**src/rtl/bcd_mmss_timer_if.sv**
```systemverilog
// Control, preset and display bundle of the MM:SS countdown timer.
//   master : drives load/start/pause and the ld_* preset digits, observes the outputs
//   slave  : the timer; observes controls and presets, drives bcd_* digits,
//            running, done and the one-hot status led
interface bcd_mmss_timer_if;
  logic       load;
  logic       start;
  logic       pause;
  logic [3:0] ld_mt;
  logic [3:0] ld_mu;
  logic [3:0] ld_st;
  logic [3:0] ld_su;
  logic [3:0] bcd_mt;
  logic [3:0] bcd_mu;
  logic [3:0] bcd_st;
  logic [3:0] bcd_su;
  logic       running;
  logic       done;
  logic [3:0] led;

  modport master (
    output load, start, pause, ld_mt, ld_mu, ld_st, ld_su,
    input  bcd_mt, bcd_mu, bcd_st, bcd_su, running, done, led
  );

  modport slave (
    input  load, start, pause, ld_mt, ld_mu, ld_st, ld_su,
    output bcd_mt, bcd_mu, bcd_st, bcd_su, running, done, led
  );
endinterface

```
**src/rtl/bcd_mmss_timer.sv**
```systemverilog
// Four-digit BCD MM:SS countdown timer clocked by the 1 Hz divided clock.
// Feeds the 7-segment decoder/scanner with registered BCD digits and adds
// load/start/pause control, a done flag and one-hot status LEDs.
//   clk_1hz : 1 Hz clock, all state changes on posedge
//   rst     : asynchronous, active-low reset
//   bus     : slave side of bcd_mmss_timer_if (controls, presets, digits, status)
// Parameters: MT_MAX / ST_MAX are the largest minutes-tens / seconds-tens digits.
// Build option: define DONE_BLINK_EN to make led[3] blink (toggle each edge)
// while in DONE; otherwise led[3] is steady in DONE.
module bcd_mmss_timer #(
  parameter int unsigned MT_MAX = 5,
  parameter int unsigned ST_MAX = 5
) (
  input logic             clk_1hz,
  input logic             rst,
  bcd_mmss_timer_if.slave bus
);

  localparam logic [3:0] MtMax = 4'(MT_MAX);
  localparam logic [3:0] StMax = 4'(ST_MAX);

  typedef enum logic [1:0] {StIdle, StRun, StPause, StDone} state_e;

  state_e     state_q, state_d;
  logic [3:0] mt_q, mu_q, st_q, su_q;
  logic [3:0] mt_d, mu_d, st_d, su_d;
  logic       running_q, done_q;
  logic [3:0] led_q, led_d;

  // One-second decrement with BCD borrow chain.
  logic [3:0] dec_mt, dec_mu, dec_st, dec_su;
  logic       borrow_su, borrow_st, borrow_mu;
  logic       is_zero, dec_zero;

  assign borrow_su = (su_q == 4'd0);
  assign borrow_st = borrow_su && (st_q == 4'd0);
  assign borrow_mu = borrow_st && (mu_q == 4'd0);
  assign dec_su    = borrow_su ? 4'd9 : su_q - 4'd1;
  assign dec_st    = !borrow_su ? st_q : ((st_q == 4'd0) ? StMax : st_q - 4'd1);
  assign dec_mu    = !borrow_st ? mu_q : ((mu_q == 4'd0) ? 4'd9 : mu_q - 4'd1);
  assign dec_mt    = borrow_mu ? mt_q - 4'd1 : mt_q;
  assign is_zero   = ({mt_q, mu_q, st_q, su_q} == 16'h0000);
  assign dec_zero  = ({dec_mt, dec_mu, dec_st, dec_su} == 16'h0000);

  // Next state; priority load > pause > start > count.
  always_comb begin
    state_d = state_q;
    mt_d    = mt_q;
    mu_d    = mu_q;
    st_d    = st_q;
    su_d    = su_q;
    if (bus.load) begin
      mt_d    = (bus.ld_mt > MtMax) ? MtMax : bus.ld_mt;
      mu_d    = (bus.ld_mu > 4'd9)  ? 4'd9  : bus.ld_mu;
      st_d    = (bus.ld_st > StMax) ? StMax : bus.ld_st;
      su_d    = (bus.ld_su > 4'd9)  ? 4'd9  : bus.ld_su;
      state_d = StIdle;
    end else begin
      unique case (state_q)
        StIdle: begin
          // Start never decrements; a zero preset finishes immediately.
          if (!bus.pause && bus.start) state_d = is_zero ? StDone : StRun;
        end
        StRun: begin
          if (bus.pause) begin
            state_d = StPause;
          end else if (!bus.start) begin
            mt_d = dec_mt;
            mu_d = dec_mu;
            st_d = dec_st;
            su_d = dec_su;
            if (dec_zero) state_d = StDone;
          end
        end
        StPause: begin
          if (!bus.pause && bus.start) state_d = StRun;
        end
        StDone: ;
        default: state_d = StIdle;
      endcase
    end
  end

  // Status follows the next state so the registered LEDs match the state register.
  always_comb begin
    led_d = 4'b0000;
    unique case (state_d)
      StIdle:  led_d[0] = 1'b1;
      StRun:   led_d[1] = 1'b1;
      StPause: led_d[2] = 1'b1;
      StDone: begin
`ifdef DONE_BLINK_EN
        // 1 on entry, then toggles; cleared whenever DONE is left.
        led_d[3] = (state_q == StDone) ? ~led_q[3] : 1'b1;
`else
        led_d[3] = 1'b1;
`endif
      end
      default: led_d = 4'b0001;
    endcase
  end

  always_ff @(posedge clk_1hz or negedge rst) begin
    if (!rst) begin
      state_q   <= StIdle;
      mt_q      <= 4'd0;
      mu_q      <= 4'd0;
      st_q      <= 4'd0;
      su_q      <= 4'd0;
      running_q <= 1'b0;
      done_q    <= 1'b0;
      led_q     <= 4'b0001;
    end else begin
      state_q   <= state_d;
      mt_q      <= mt_d;
      mu_q      <= mu_d;
      st_q      <= st_d;
      su_q      <= su_d;
      running_q <= (state_d == StRun);
      done_q    <= (state_d == StDone);
      led_q     <= led_d;
    end
  end

  assign bus.bcd_mt  = mt_q;
  assign bus.bcd_mu  = mu_q;
  assign bus.bcd_st  = st_q;
  assign bus.bcd_su  = su_q;
  assign bus.running = running_q;
  assign bus.done    = done_q;
  assign bus.led     = led_q;

endmodule

```
**src/flat_wrapper.sv**
```systemverilog
// flat-port wrapper written by rule: the top's interface ports become plain ports
module bcd_mmss_timer_flat 
#(
  parameter int unsigned MT_MAX = 5,
  parameter int unsigned ST_MAX = 5
)
  (clk_1hz, rst, bus_load, bus_start, bus_pause, bus_ld_mt, bus_ld_mu, bus_ld_st, bus_ld_su, bus_bcd_mt, bus_bcd_mu, bus_bcd_st, bus_bcd_su, bus_running, bus_done, bus_led);
  bcd_mmss_timer_if bus_i ();
  input logic clk_1hz;
  input logic rst;
  input wire logic [$bits(bus_i.load)-1:0] bus_load;
  input wire logic [$bits(bus_i.start)-1:0] bus_start;
  input wire logic [$bits(bus_i.pause)-1:0] bus_pause;
  input wire logic [$bits(bus_i.ld_mt)-1:0] bus_ld_mt;
  input wire logic [$bits(bus_i.ld_mu)-1:0] bus_ld_mu;
  input wire logic [$bits(bus_i.ld_st)-1:0] bus_ld_st;
  input wire logic [$bits(bus_i.ld_su)-1:0] bus_ld_su;
  output wire logic [$bits(bus_i.bcd_mt)-1:0] bus_bcd_mt;
  output wire logic [$bits(bus_i.bcd_mu)-1:0] bus_bcd_mu;
  output wire logic [$bits(bus_i.bcd_st)-1:0] bus_bcd_st;
  output wire logic [$bits(bus_i.bcd_su)-1:0] bus_bcd_su;
  output wire logic [$bits(bus_i.running)-1:0] bus_running;
  output wire logic [$bits(bus_i.done)-1:0] bus_done;
  output wire logic [$bits(bus_i.led)-1:0] bus_led;
  assign bus_i.load = bus_load;
  assign bus_i.start = bus_start;
  assign bus_i.pause = bus_pause;
  assign bus_i.ld_mt = bus_ld_mt;
  assign bus_i.ld_mu = bus_ld_mu;
  assign bus_i.ld_st = bus_ld_st;
  assign bus_i.ld_su = bus_ld_su;
  assign bus_bcd_mt = bus_i.bcd_mt;
  assign bus_bcd_mu = bus_i.bcd_mu;
  assign bus_bcd_st = bus_i.bcd_st;
  assign bus_bcd_su = bus_i.bcd_su;
  assign bus_running = bus_i.running;
  assign bus_done = bus_i.done;
  assign bus_led = bus_i.led;
  bcd_mmss_timer #(.MT_MAX(MT_MAX), .ST_MAX(ST_MAX)) u_core (.clk_1hz(clk_1hz), .rst(rst), .bus(bus_i));
endmodule
```
**config.mk**
```make
export PLATFORM = asap7
export DESIGN_NAME = bcd_mmss_timer_flat
export DESIGN_NICKNAME = d
export VERILOG_FILES = /design/src/rtl/bcd_mmss_timer_if.sv /design/src/rtl/bcd_mmss_timer.sv /design/src/flat_wrapper.sv
export SDC_FILE = /design/constraint.sdc
export NUM_CORES = 1
export LEC_CHECK = 0
export BUFFER_PORTS_ARGS = -buffer_cell BUFx2_ASAP7_75t_R
export CORE_ASPECT_RATIO = 0.9
export CORE_MARGIN = 0.5
export CORE_UTILIZATION = 36
export CORNER = TC
export CTS_BUF_LIST = BUFx8_ASAP7_75t_R
export DETAILED_ROUTE_END_ITERATION = 16
export HOLD_SLACK_MARGIN = 10.0
export PLACE_DENSITY = 0.55
export SKIP_LAST_GASP = 1
export SYNTH_ARGS = -nofsm -noshare
export SYNTH_HDL_FRONTEND = slang
export SYNTH_SLANG_ARGS = --single-unit
```
**constraint.sdc**
```tcl
# times in ps, capacitances in fF
create_clock -name clk_1hz -period 446 [get_ports clk_1hz]
set_input_delay 22.3 -clock clk_1hz [delete_from_list [all_inputs] [get_ports clk_1hz]]
set_output_delay 22.3 -clock clk_1hz [all_outputs]
set_load 0.5 [all_outputs]
```
==> impl_metrics.env, run 1 <==
export IMPL_status="completed"
export IMPL_report_final_slew_viol_count=0
export IMPL_flow_area_growth_from_synthesis_pct=28.9
export IMPL_worst_endpoint_arrival_ps=312
export IMPL_grt_max_degree=23
export IMPL_timing_hold_violations_final=0
export IMPL_fmaxAchievable_ghz=3.55
export IMPL_cp_data_required_time_ps=476
export IMPL_worst_pin_slew_ps=120
export IMPL_synthAdderAreaFrac_pct=0
export IMPL_ys_warnings_count=1
export IMPL_maxCapViolCount=0
export IMPL_detail_route_vias_per_cell=5.83
export IMPL_p_leak_nw=19.7
export IMPL_clock_sinks=22
export IMPL_total_detailed_routing_wirelength_um=412
export IMPL_period_share_pct=63.2
export IMPL_clk_latency_ps=45
export IMPL_yosysSeqAreaShare_pct=39.2
export IMPL_length_of_routed_m4_wiring_um=34
export IMPL_synth_cell_types=33
export IMPL_cts_root_to_sink_buffers=2
export IMPL_synthesis_area_per_instance_sq_um=0.132
export IMPL_xor_and_xnor_fraction_of_the_mapped_netlist_area_pct=8.50
export IMPL_hold_slack_ps=10.0
export IMPL_r2r_depth=6
export IMPL_gate_count_after_technology_mapping=161
export IMPL_combinational_family_with_the_most_area_after_synthesis="simple AND/OR/NAND/NOR gates"
export IMPL_buffer_ports_inserted=42
export IMPL_critPathMaxFanout=12
export IMPL_clk_pin_slew_worst_paths_ps=17
export IMPL_drt_iter0_drc=8
export IMPL_rsz0062_at_grt="false"
export IMPL_fp_dieArea_sq_um=75.5
export IMPL_die_h_um=8.29
export IMPL_finalClockSkew_ps=1.85
export IMPL_netlist_area_sq_um=21.3
export IMPL_vias_after_detailed_routing=1632
export IMPL_worst_min_delay_path_category="input pin to flip-flop"
export IMPL_combinationalPowerShare_pct=24.7
export IMPL_max_vdd_drop_mv=1.72
export IMPL_p_int_mw=0.0963
export IMPL_endpoint_kind="flip-flop"
export IMPL_flip_flop_and_latch_count_after_synthesis=22
export IMPL_fraction_of_final_layout_cells_sized_beyond_drive_strength_1_pct=40.8
export IMPL_total_setup_violations_reported_at_the_end_of_the_flow=0
export IMPL_wl_m3_um=193
export IMPL_wirelength_m2_um=170
export IMPL_pwr_density_cell_nw_per_um2=4980
export IMPL_grt_pass1_vias=1572
export IMPL_placeableCoreArea_sq_um=56.5
export IMPL_synth_compound_area_share_pct=14.9
export IMPL_p_sw_mw=0.0404
export IMPL_post_drt_wl_per_cell_um=1.47
export IMPL_postRouteAntennaNets=0
export IMPL_critical_path_max_stage_delay_ps=76
export IMPL_floorplan_rows=26
export IMPL_crit_path_top_delay_cell="DFFASRHQNx1_ASAP7_75t_R"
export IMPL_final_total_negative_setup_slack_ps=0
export IMPL_ys_flop_type="DFFASRHQNx1_ASAP7_75t_R"
export IMPL_worst_setup_path_type="flip-flop to flip-flop"
export IMPL_numCtsBuffers=3
export IMPL_design_portCount=43
export IMPL_cts_root_buf="BUFx8_ASAP7_75t_R"
export IMPL_die_w_um=9.10
export IMPL_grt_first_pass_wirelength_um=670
export IMPL_floorplan_initialDensity_pct=37.7
export IMPL_post_cts_setup_buffers=0
export IMPL_globalRouteOverflowTotal=0
export IMPL_layout_commonest_cell="BUFx2_ASAP7_75t_R"
export IMPL_share_clk_of_total_power_pct=35.8
export IMPL_switching_share_pct=29.5
export IMPL_gp_congestion=0.533
export IMPL_grt_usage_pct=7.10
export IMPL_drc_errors=0
export IMPL_ys_async_sr_fraction_pct=100
export IMPL_post_dp_hpwl_um=311
export IMPL_timing_slew_headroom_pct=62.4
export IMPL_fin_crit_ps=282
export IMPL_htreeDepth=1
export IMPL_design_final_nets=250
export IMPL_start_kind="flip-flop"
export IMPL_critical_path_cell_chain="NOR2x1 > AND3x1 > OA211x2 > AO21x1 > OAI22x1 > BUFx2"
export IMPL_yosys_area_share_simple_pct=29.1
export IMPL_tritoncts="built"
export IMPL_diodes=0
export IMPL_firstDrtPassIters=2
export IMPL_whs_path_depth=3
export IMPL_power_share_sequential_pct=39.6
export IMPL_most_common_layout_cells="BUFx2_ASAP7_75t_R (49), INVx1_ASAP7_75t_R (27), DFFASRHQNx1_ASAP7_75t_R (22), TIEHIx1_ASAP7_75t_R (22), AND3x1_ASAP7_75t_R (15)"
-- cell usage after synthesis, types with 2 or more instances --
cell type	n	area share, %
NAND2x1_ASAP7_75t_R	5	2.1
AO21x1_ASAP7_75t_R	11	4.5
BUFx2_ASAP7_75t_R	5	1.7
AND4x2_ASAP7_75t_R	3	1.6
AND4x1_ASAP7_75t_R	8	3.8
XNOR2x1_ASAP7_75t_R	3	2.5
INVx1_ASAP7_75t_R	27	5.6
DFFASRHQNx1_ASAP7_75t_R	22	39
XNOR2x2_ASAP7_75t_R	8	6.0
OA21x2_ASAP7_75t_R	11	5.3
OR3x1_ASAP7_75t_R	4	1.6
AND2x2_ASAP7_75t_R	10	4.1
OR4x1_ASAP7_75t_R	3	1.4
NOR2x1_ASAP7_75t_R	7	2.9
AND5x1_ASAP7_75t_R	2	1.1
AND3x1_ASAP7_75t_R	15	6.2
-- metal layers --
metal / part of all wire (%) / vias up / global-route usage (%)
M7: 0 / - / 0
M6: 0 / 0 / 0
M5: 3.6 / 0 / 1.73
M4: 8.3 / 24 / 1.93
M3: 47 / 101 / 14.0
M2: 41 / 856 / 16.9
M1: - / 651 / -
-- worst max-delay path, delay by kind of cell, from the launching register on --
family / cells / cell delay, ps
buffers and inverters: 1 / 24
flip-flops: 1 / 76
AO/OA/AOI/OAI: 3 / 94
AND/OR/NAND/NOR: 2 / 71
-- metrics by stage --
step	std cells	util [%]	total power, mW	worst slack (ps)	cell area, sq um
4_1_cts	280	48.6	0.138	165	27.4
3_3_place_gp	269	46.4	0.0876	172	26.2
5_1_grt	280	48.6	0.141	154	27.4
3_5_place_dp	269	46.4	0.0877	171	26.2
6_report	280	48.6	0.137	164	27.4
2_1_floorplan	182	-	0.0769	185	22.2
-- what timing repair did --
| item | 4_1_cts | 5_1_grt |
|---|---|---|
| endpoints found under the setup margin | 0 | 0 |
| hold endpoints to repair | 23 | 0 |
| gates resized for setup | 0 | 0 |
| hold buffers | 7 | 0 |
-- power groups by stage --
stage               clock (mW)  combinational (mW)  sequential, mW
floorplan                    0              0.0234          0.0535
global placement             0              0.0324          0.0551
detailed placement           0              0.0325          0.0552
CTS                     0.0499              0.0338          0.0541
global route            0.0510              0.0357          0.0546
finish                  0.0489              0.0337          0.0541
-- final cells by class --
| class | count | area (sq um) |
|---|---|---|
| fillers | 339 | 29.1 |
| multi-input cells | 104 | 11.2 |
| flip-flops and latches | 22 | 8.34 |
| repair buffers | 49 | 3.57 |
| well taps | 52 | 1.52 |
| inverters | 27 | 1.18 |
| tie cells | 22 | 0.962 |
| clock buffers | 4 | 0.700 |
-- cells by family after synthesis --
| family | Yosys count |
|---|---|
| simple gates | 63 |
| buf+inv | 34 |
| compound gates | 30 |
| flops | 22 |
| xor+xnor | 11 |
| other cells | 1 |
-- state kept, by name, summed over array words and instances, names as in the netlist --
name and flops:
u_core.bus.bcd_mt 4, u_core.bus.bcd_mu 4, u_core.bus.bcd_st 4, u_core.bus.bcd_su 4
u_core.bus.led 3, u_core.state_q 2, u_core.bus.done 1
-- final timing paths --
kind / from / to / slack (ps)
hold / removal: bus_ld_st[1] / u_core.bus.bcd_st[1] / 10
max in group asynchronous: rst / u_core.bus.bcd_mu[3] / 365
setup / recovery: u_core.state_q[0] / u_core.bus.bcd_su[2] / 164
setup reg to reg: u_core.state_q[0] / u_core.bus.bcd_su[2] / 164
min in group asynchronous: rst / u_core.bus.led[0] / 14
hold reg to reg: u_core.bus.bcd_st[3] / u_core.bus.bcd_st[3] / 72
(Power assumes the default switching activity.)
==> run 2: changes to the inputs <==
--- a/config.mk
+++ b/config.mk
@@ -5,6 +5,7 @@
 export SDC_FILE = /design/constraint.sdc
 export NUM_CORES = 1
 export LEC_CHECK = 0
+export ABC_AREA = 1
 export BUFFER_PORTS_ARGS = -buffer_cell BUFx2_ASAP7_75t_R
 export CORE_ASPECT_RATIO = 0.9
 export CORE_MARGIN = 0.5
@@ -13,7 +14,7 @@
 export CTS_BUF_LIST = BUFx8_ASAP7_75t_R
 export DETAILED_ROUTE_END_ITERATION = 16
 export HOLD_SLACK_MARGIN = 10.0
-export PLACE_DENSITY = 0.55
+export PLACE_DENSITY = 0.56
 export SKIP_LAST_GASP = 1
 export SYNTH_ARGS = -nofsm -noshare
 export SYNTH_HDL_FRONTEND = slang
==> constraint.sdc (replaced) <==
# times in ps, capacitances in fF
create_clock -name clk_1hz -period 245 [get_ports clk_1hz]
set_input_delay 12.25 -clock clk_1hz [delete_from_list [all_inputs] [get_ports clk_1hz]]
set_output_delay 12.25 -clock clk_1hz [all_outputs]
set_load 0.5 [all_outputs]
==> run 2 against run 1 <==
Effect of this change:
- the run now ends with setup timing unresolved
- wire length is 29% higher
- flip-flop and latch count stayed put
- hold slack improved by 0.098 ps
- sequential power is 82% higher
- synthesized cell count up 20%
- largest power group is now combinational logic
- total power up 140%
- clock power grew 66%
- clock-buffer cell count shrank 1
- first-iteration DRC count increased to 4.1 times the previous value
- sequential share of layout area decreased by 6.7 points
- clock skew is 1.1 ps higher
- critical path depth up 3
==> impl_metrics.env, run 2 <==
export IMPL_status="finished with violations"
export IMPL_violated_checks="setup timing"
export IMPL_post_route_util_pct=53.8
export IMPL_ys_flop_type="DFFASRHQNx1_ASAP7_75t_R"
export IMPL_tritoncts="built"
export IMPL_drc_errors=0
export IMPL_detail_route_vias_per_cell=5.53
export IMPL_worst_path_buf_inv=1
export IMPL_groute_layer_m4_usage_pct=2.59
export IMPL_synth_cell_types=33
export IMPL_flow_area_growth_from_synthesis_pct=43.7
export IMPL_yosysSeqAreaShare_pct=34.1
export IMPL_r2r_depth=9
export IMPL_switching_share_pct=36.3
export IMPL_p_int_mw=0.210
export IMPL_layout_commonest_cell="BUFx2_ASAP7_75t_R"
export IMPL_clock_sinks=22
export IMPL_worst_endpoint_arrival_ps=316
export IMPL_power_share_sequential_pct=29.8
export IMPL_share_clk_of_total_power_pct=24.7
export IMPL_p_sw_mw=0.120
export IMPL_synth_most_common_cell="INVx1_ASAP7_75t_R"
export IMPL_ys_warnings_count=1
export IMPL_htreeDepth=1
export IMPL_numCtsBuffers=3
export IMPL_area_sequential_sq_um=8.34
export IMPL_placeableCoreArea_sq_um=65.3
export IMPL_yosys_area_share_simple_pct=31.8
export IMPL_endpoint_kind="flip-flop"
export IMPL_worst_pin_slew_ps=98.6
export IMPL_fin_crit_ps=286
export IMPL_vias_after_detailed_routing=2024
export IMPL_xor_and_xnor_fraction_of_the_mapped_netlist_area_pct=3.40
export IMPL_fmaxAchievable_ghz=3.50
export IMPL_critical_path_max_stage_delay_ps=73
export IMPL_count_of_fill_cells_added_during_filler_insertion=389
export IMPL_worst_hold_path_endpoint="u_core.bus.bcd_mt[0]"
export IMPL_crit_path_top_delay_cell="DFFASRHQNx1_ASAP7_75t_R"
export IMPL_clk_pin_slew_worst_paths_ps=19
export IMPL_design_final_nets=332
export IMPL_largest_cells_by_area_after_synthesis="DFFASRHQNx1_ASAP7_75t_R (34%), INVx1_ASAP7_75t_R (6.6%), NOR2x1_ASAP7_75t_R (5.7%)"
export IMPL_grt_pass1_vias=1993
export IMPL_die_w_um=9.69
export IMPL_synthesis_area_per_instance_sq_um=0.126
export IMPL_yosys_area_top_type_share_pct=34.1
export IMPL_pwr_density_cell_nw_per_um2=9380
export IMPL_detailed_place_area_sq_um=32.5
export IMPL_timing_slew_headroom_pct=69.2
export IMPL_grt_max_degree=22
export IMPL_synthTopCellsByCount="INVx1_ASAP7_75t_R (37), DFFASRHQNx1_ASAP7_75t_R (22), NOR2x1_ASAP7_75t_R (16)"
export IMPL_floorplan_initialDensity_pct=37.4
export IMPL_worst_setup_path_type="flip-flop to flip-flop"
export IMPL_max_vdd_drop_mv=3.49
export IMPL_postRouteAntennaNets=0
export IMPL_synth_compound_area_share_pct=19.9
export IMPL_critical_path_cell_chain="NAND2x2 > NOR2x2 > NAND2x2 > NOR2x2 > AND3x4 > XOR2x1 > AOI21x1 > BUFx3 > NOR2x1"
export IMPL_post_drt_wl_per_cell_um=1.45
export IMPL_timing_hold_violations_final=0
export IMPL_clk_latency_ps=47
export IMPL_most_common_layout_cells="BUFx2_ASAP7_75t_R (55), BUFx3_ASAP7_75t_R (42), INVx1_ASAP7_75t_R (35)"
export IMPL_netlist_area_sq_um=24.5
export IMPL_buffer_ports_inserted=42
export IMPL_global_route_usage_m3_pct=15.4
export IMPL_r2r_end="u_core.state_q[1]"
export IMPL_cts_root_to_sink_buffers=2
export IMPL_rr_startpoint="u_core.bus.bcd_su[1]"
export IMPL_fin_area_sq_um=35.1
export IMPL_total_setup_violations_reported_at_the_end_of_the_flow=14
export IMPL_drt_iter0_drc=33
export IMPL_post_dp_hpwl_um=415
export IMPL_diodes=0
export IMPL_globalRouteOverflowTotal=0
export IMPL_grtUsagem2_pct=21.4
export IMPL_fraction_of_final_layout_cells_sized_beyond_drive_strength_1_pct=45.8
export IMPL_gp_congestion=0.526
export IMPL_report_final_slew_viol_count=0
export IMPL_grt_first_pass_wirelength_um=881
export IMPL_finalClockSkew_ps=2.92
export IMPL_layout_setup_ws_ps=-40.7
export IMPL_floorplan_rows=28
export IMPL_final_total_negative_setup_slack_ps=-279
export IMPL_maxCapViolCount=0
export IMPL_global_route_peak_usage_layer="M2"
export IMPL_gate_count_after_technology_mapping=194
export IMPL_post_synth_top_area_cell="DFFASRHQNx1_ASAP7_75t_R"
export IMPL_cp_top_family="simple AND/OR/NAND/NOR gates"
export IMPL_worst_min_delay_path_category="input pin to flip-flop"
export IMPL_total_detailed_routing_wirelength_um=532
export IMPL_cp_data_required_time_ps=275
export IMPL_die_h_um=8.82
export IMPL_p_leak_nw=27.3
export IMPL_combinational_family_with_the_most_area_after_synthesis="simple AND/OR/NAND/NOR gates"
export IMPL_combinationalPowerShare_pct=45.5
export IMPL_cts_root_buf="BUFx8_ASAP7_75t_R"
export IMPL_multi_input_area_sq_um=13.9
export IMPL_rsz0062_at_grt="true"
export IMPL_ys_async_sr_fraction_pct=100
export IMPL_design_portCount=43
export IMPL_whs_path_depth=3
export IMPL_firstDrtPassIters=4
export IMPL_critPathMaxFanout=6
export IMPL_flip_flop_and_latch_count_after_synthesis=22
export IMPL_grt_usage_pct=8.35
export IMPL_fp_dieArea_sq_um=85.4
export IMPL_holdCritStartpoint="bus_ld_mt[0]"
export IMPL_start_kind="flip-flop"
export IMPL_regToRegSetupSlack_ps=-41
export IMPL_period_share_pct=117
export IMPL_synthAdderAreaFrac_pct=0
## run 2: worst max path at each step
stage | from | end | slack (ps) | cells past startpoint
2_1_floorplan | u_core.bus.bcd_su[1] | u_core.bus.led[1] | -65 | 8
3_3_place_gp | u_core.bus.bcd_st[3] | u_core.bus.led[1] | -49 | 8
3_5_place_dp | u_core.bus.bcd_st[3] | u_core.bus.led[1] | -52 | 8
4_1_cts | u_core.bus.bcd_st[2] | u_core.state_q[1] | -39 | 10
5_1_grt | u_core.bus.bcd_st[1] | u_core.bus.led[2] | -54 | 10
6_report | u_core.bus.bcd_su[1] | u_core.state_q[1] | -41 | 9
## run 2: power by group through the flow
stage	Sequential [mW]	Combinational, mW	Clock (mW)
2_1_floorplan	0.104	0.0848	0
3_3_place_gp	0.100	0.141	0
3_5_place_dp	0.100	0.141	0
4_1_cts	0.0983	0.150	0.0824
5_1_grt	0.0988	0.157	0.0847
6_report	0.0982	0.150	0.0813
## run 2: cell type report
class	count	share of cell area, %
multi-input combinational	124	39.7
sequential	22	23.7
clock buffer	3	1.49
tap	56	4.65
clock inverter	1	0.207
inverter	40	5.23
timing repair buffer	98	22.3
tie	22	2.74
## run 2: metal layers
metal  routed length, um  part of all wire, %
M4                    47                  8.8
M5                    14                  2.6
M3                   245                   46
M7                     0                    0
M6                     0                    0
M2                   224                   42
## run 2: cells by family (layout without fill, tap and decap cells)
group | after synthesis | count (layout)
other | 1 | 22
buffers and inverters | 47 | 142
AND/OR/NAND/NOR | 76 | 76
AO/OA/AOI/OAI | 43 | 43
flip-flops | 22 | 22
XOR/XNOR | 5 | 5
## run 2: tightest hold or removal path: cells and delay by family
family / cells / cell delay (ps)
AOI/OAI and AO/OA: 2 / 43
buffers and inverters: 1 / 15
## run 2: repair_timing
action	CTS	global route
gates resized for setup	4	2
pin swaps	8	11
endpoints found under the setup margin	14	18
hold buffers	13	0
setup buffers	8	4
endpoints found under the hold margin	29	0
## run 2: per-stage QoR
| stage | power [mW] | cells | hold slack [ps] | setup WS, ps |
|---|---|---|---|---|
| 2_1_floorplan | 0.189 | 215 | -14.4 | -65.2 |
| 5_1_grt | 0.341 | 366 | 10.1 | -54.2 |
| 3_5_place_dp | 0.241 | 341 | 32.2 | -51.9 |
| 3_3_place_gp | 0.241 | 341 | 32.1 | -48.8 |
| 4_1_cts | 0.330 | 364 | 10.1 | -38.8 |
| 6_report | 0.329 | 366 | 10.1 | -40.7 |
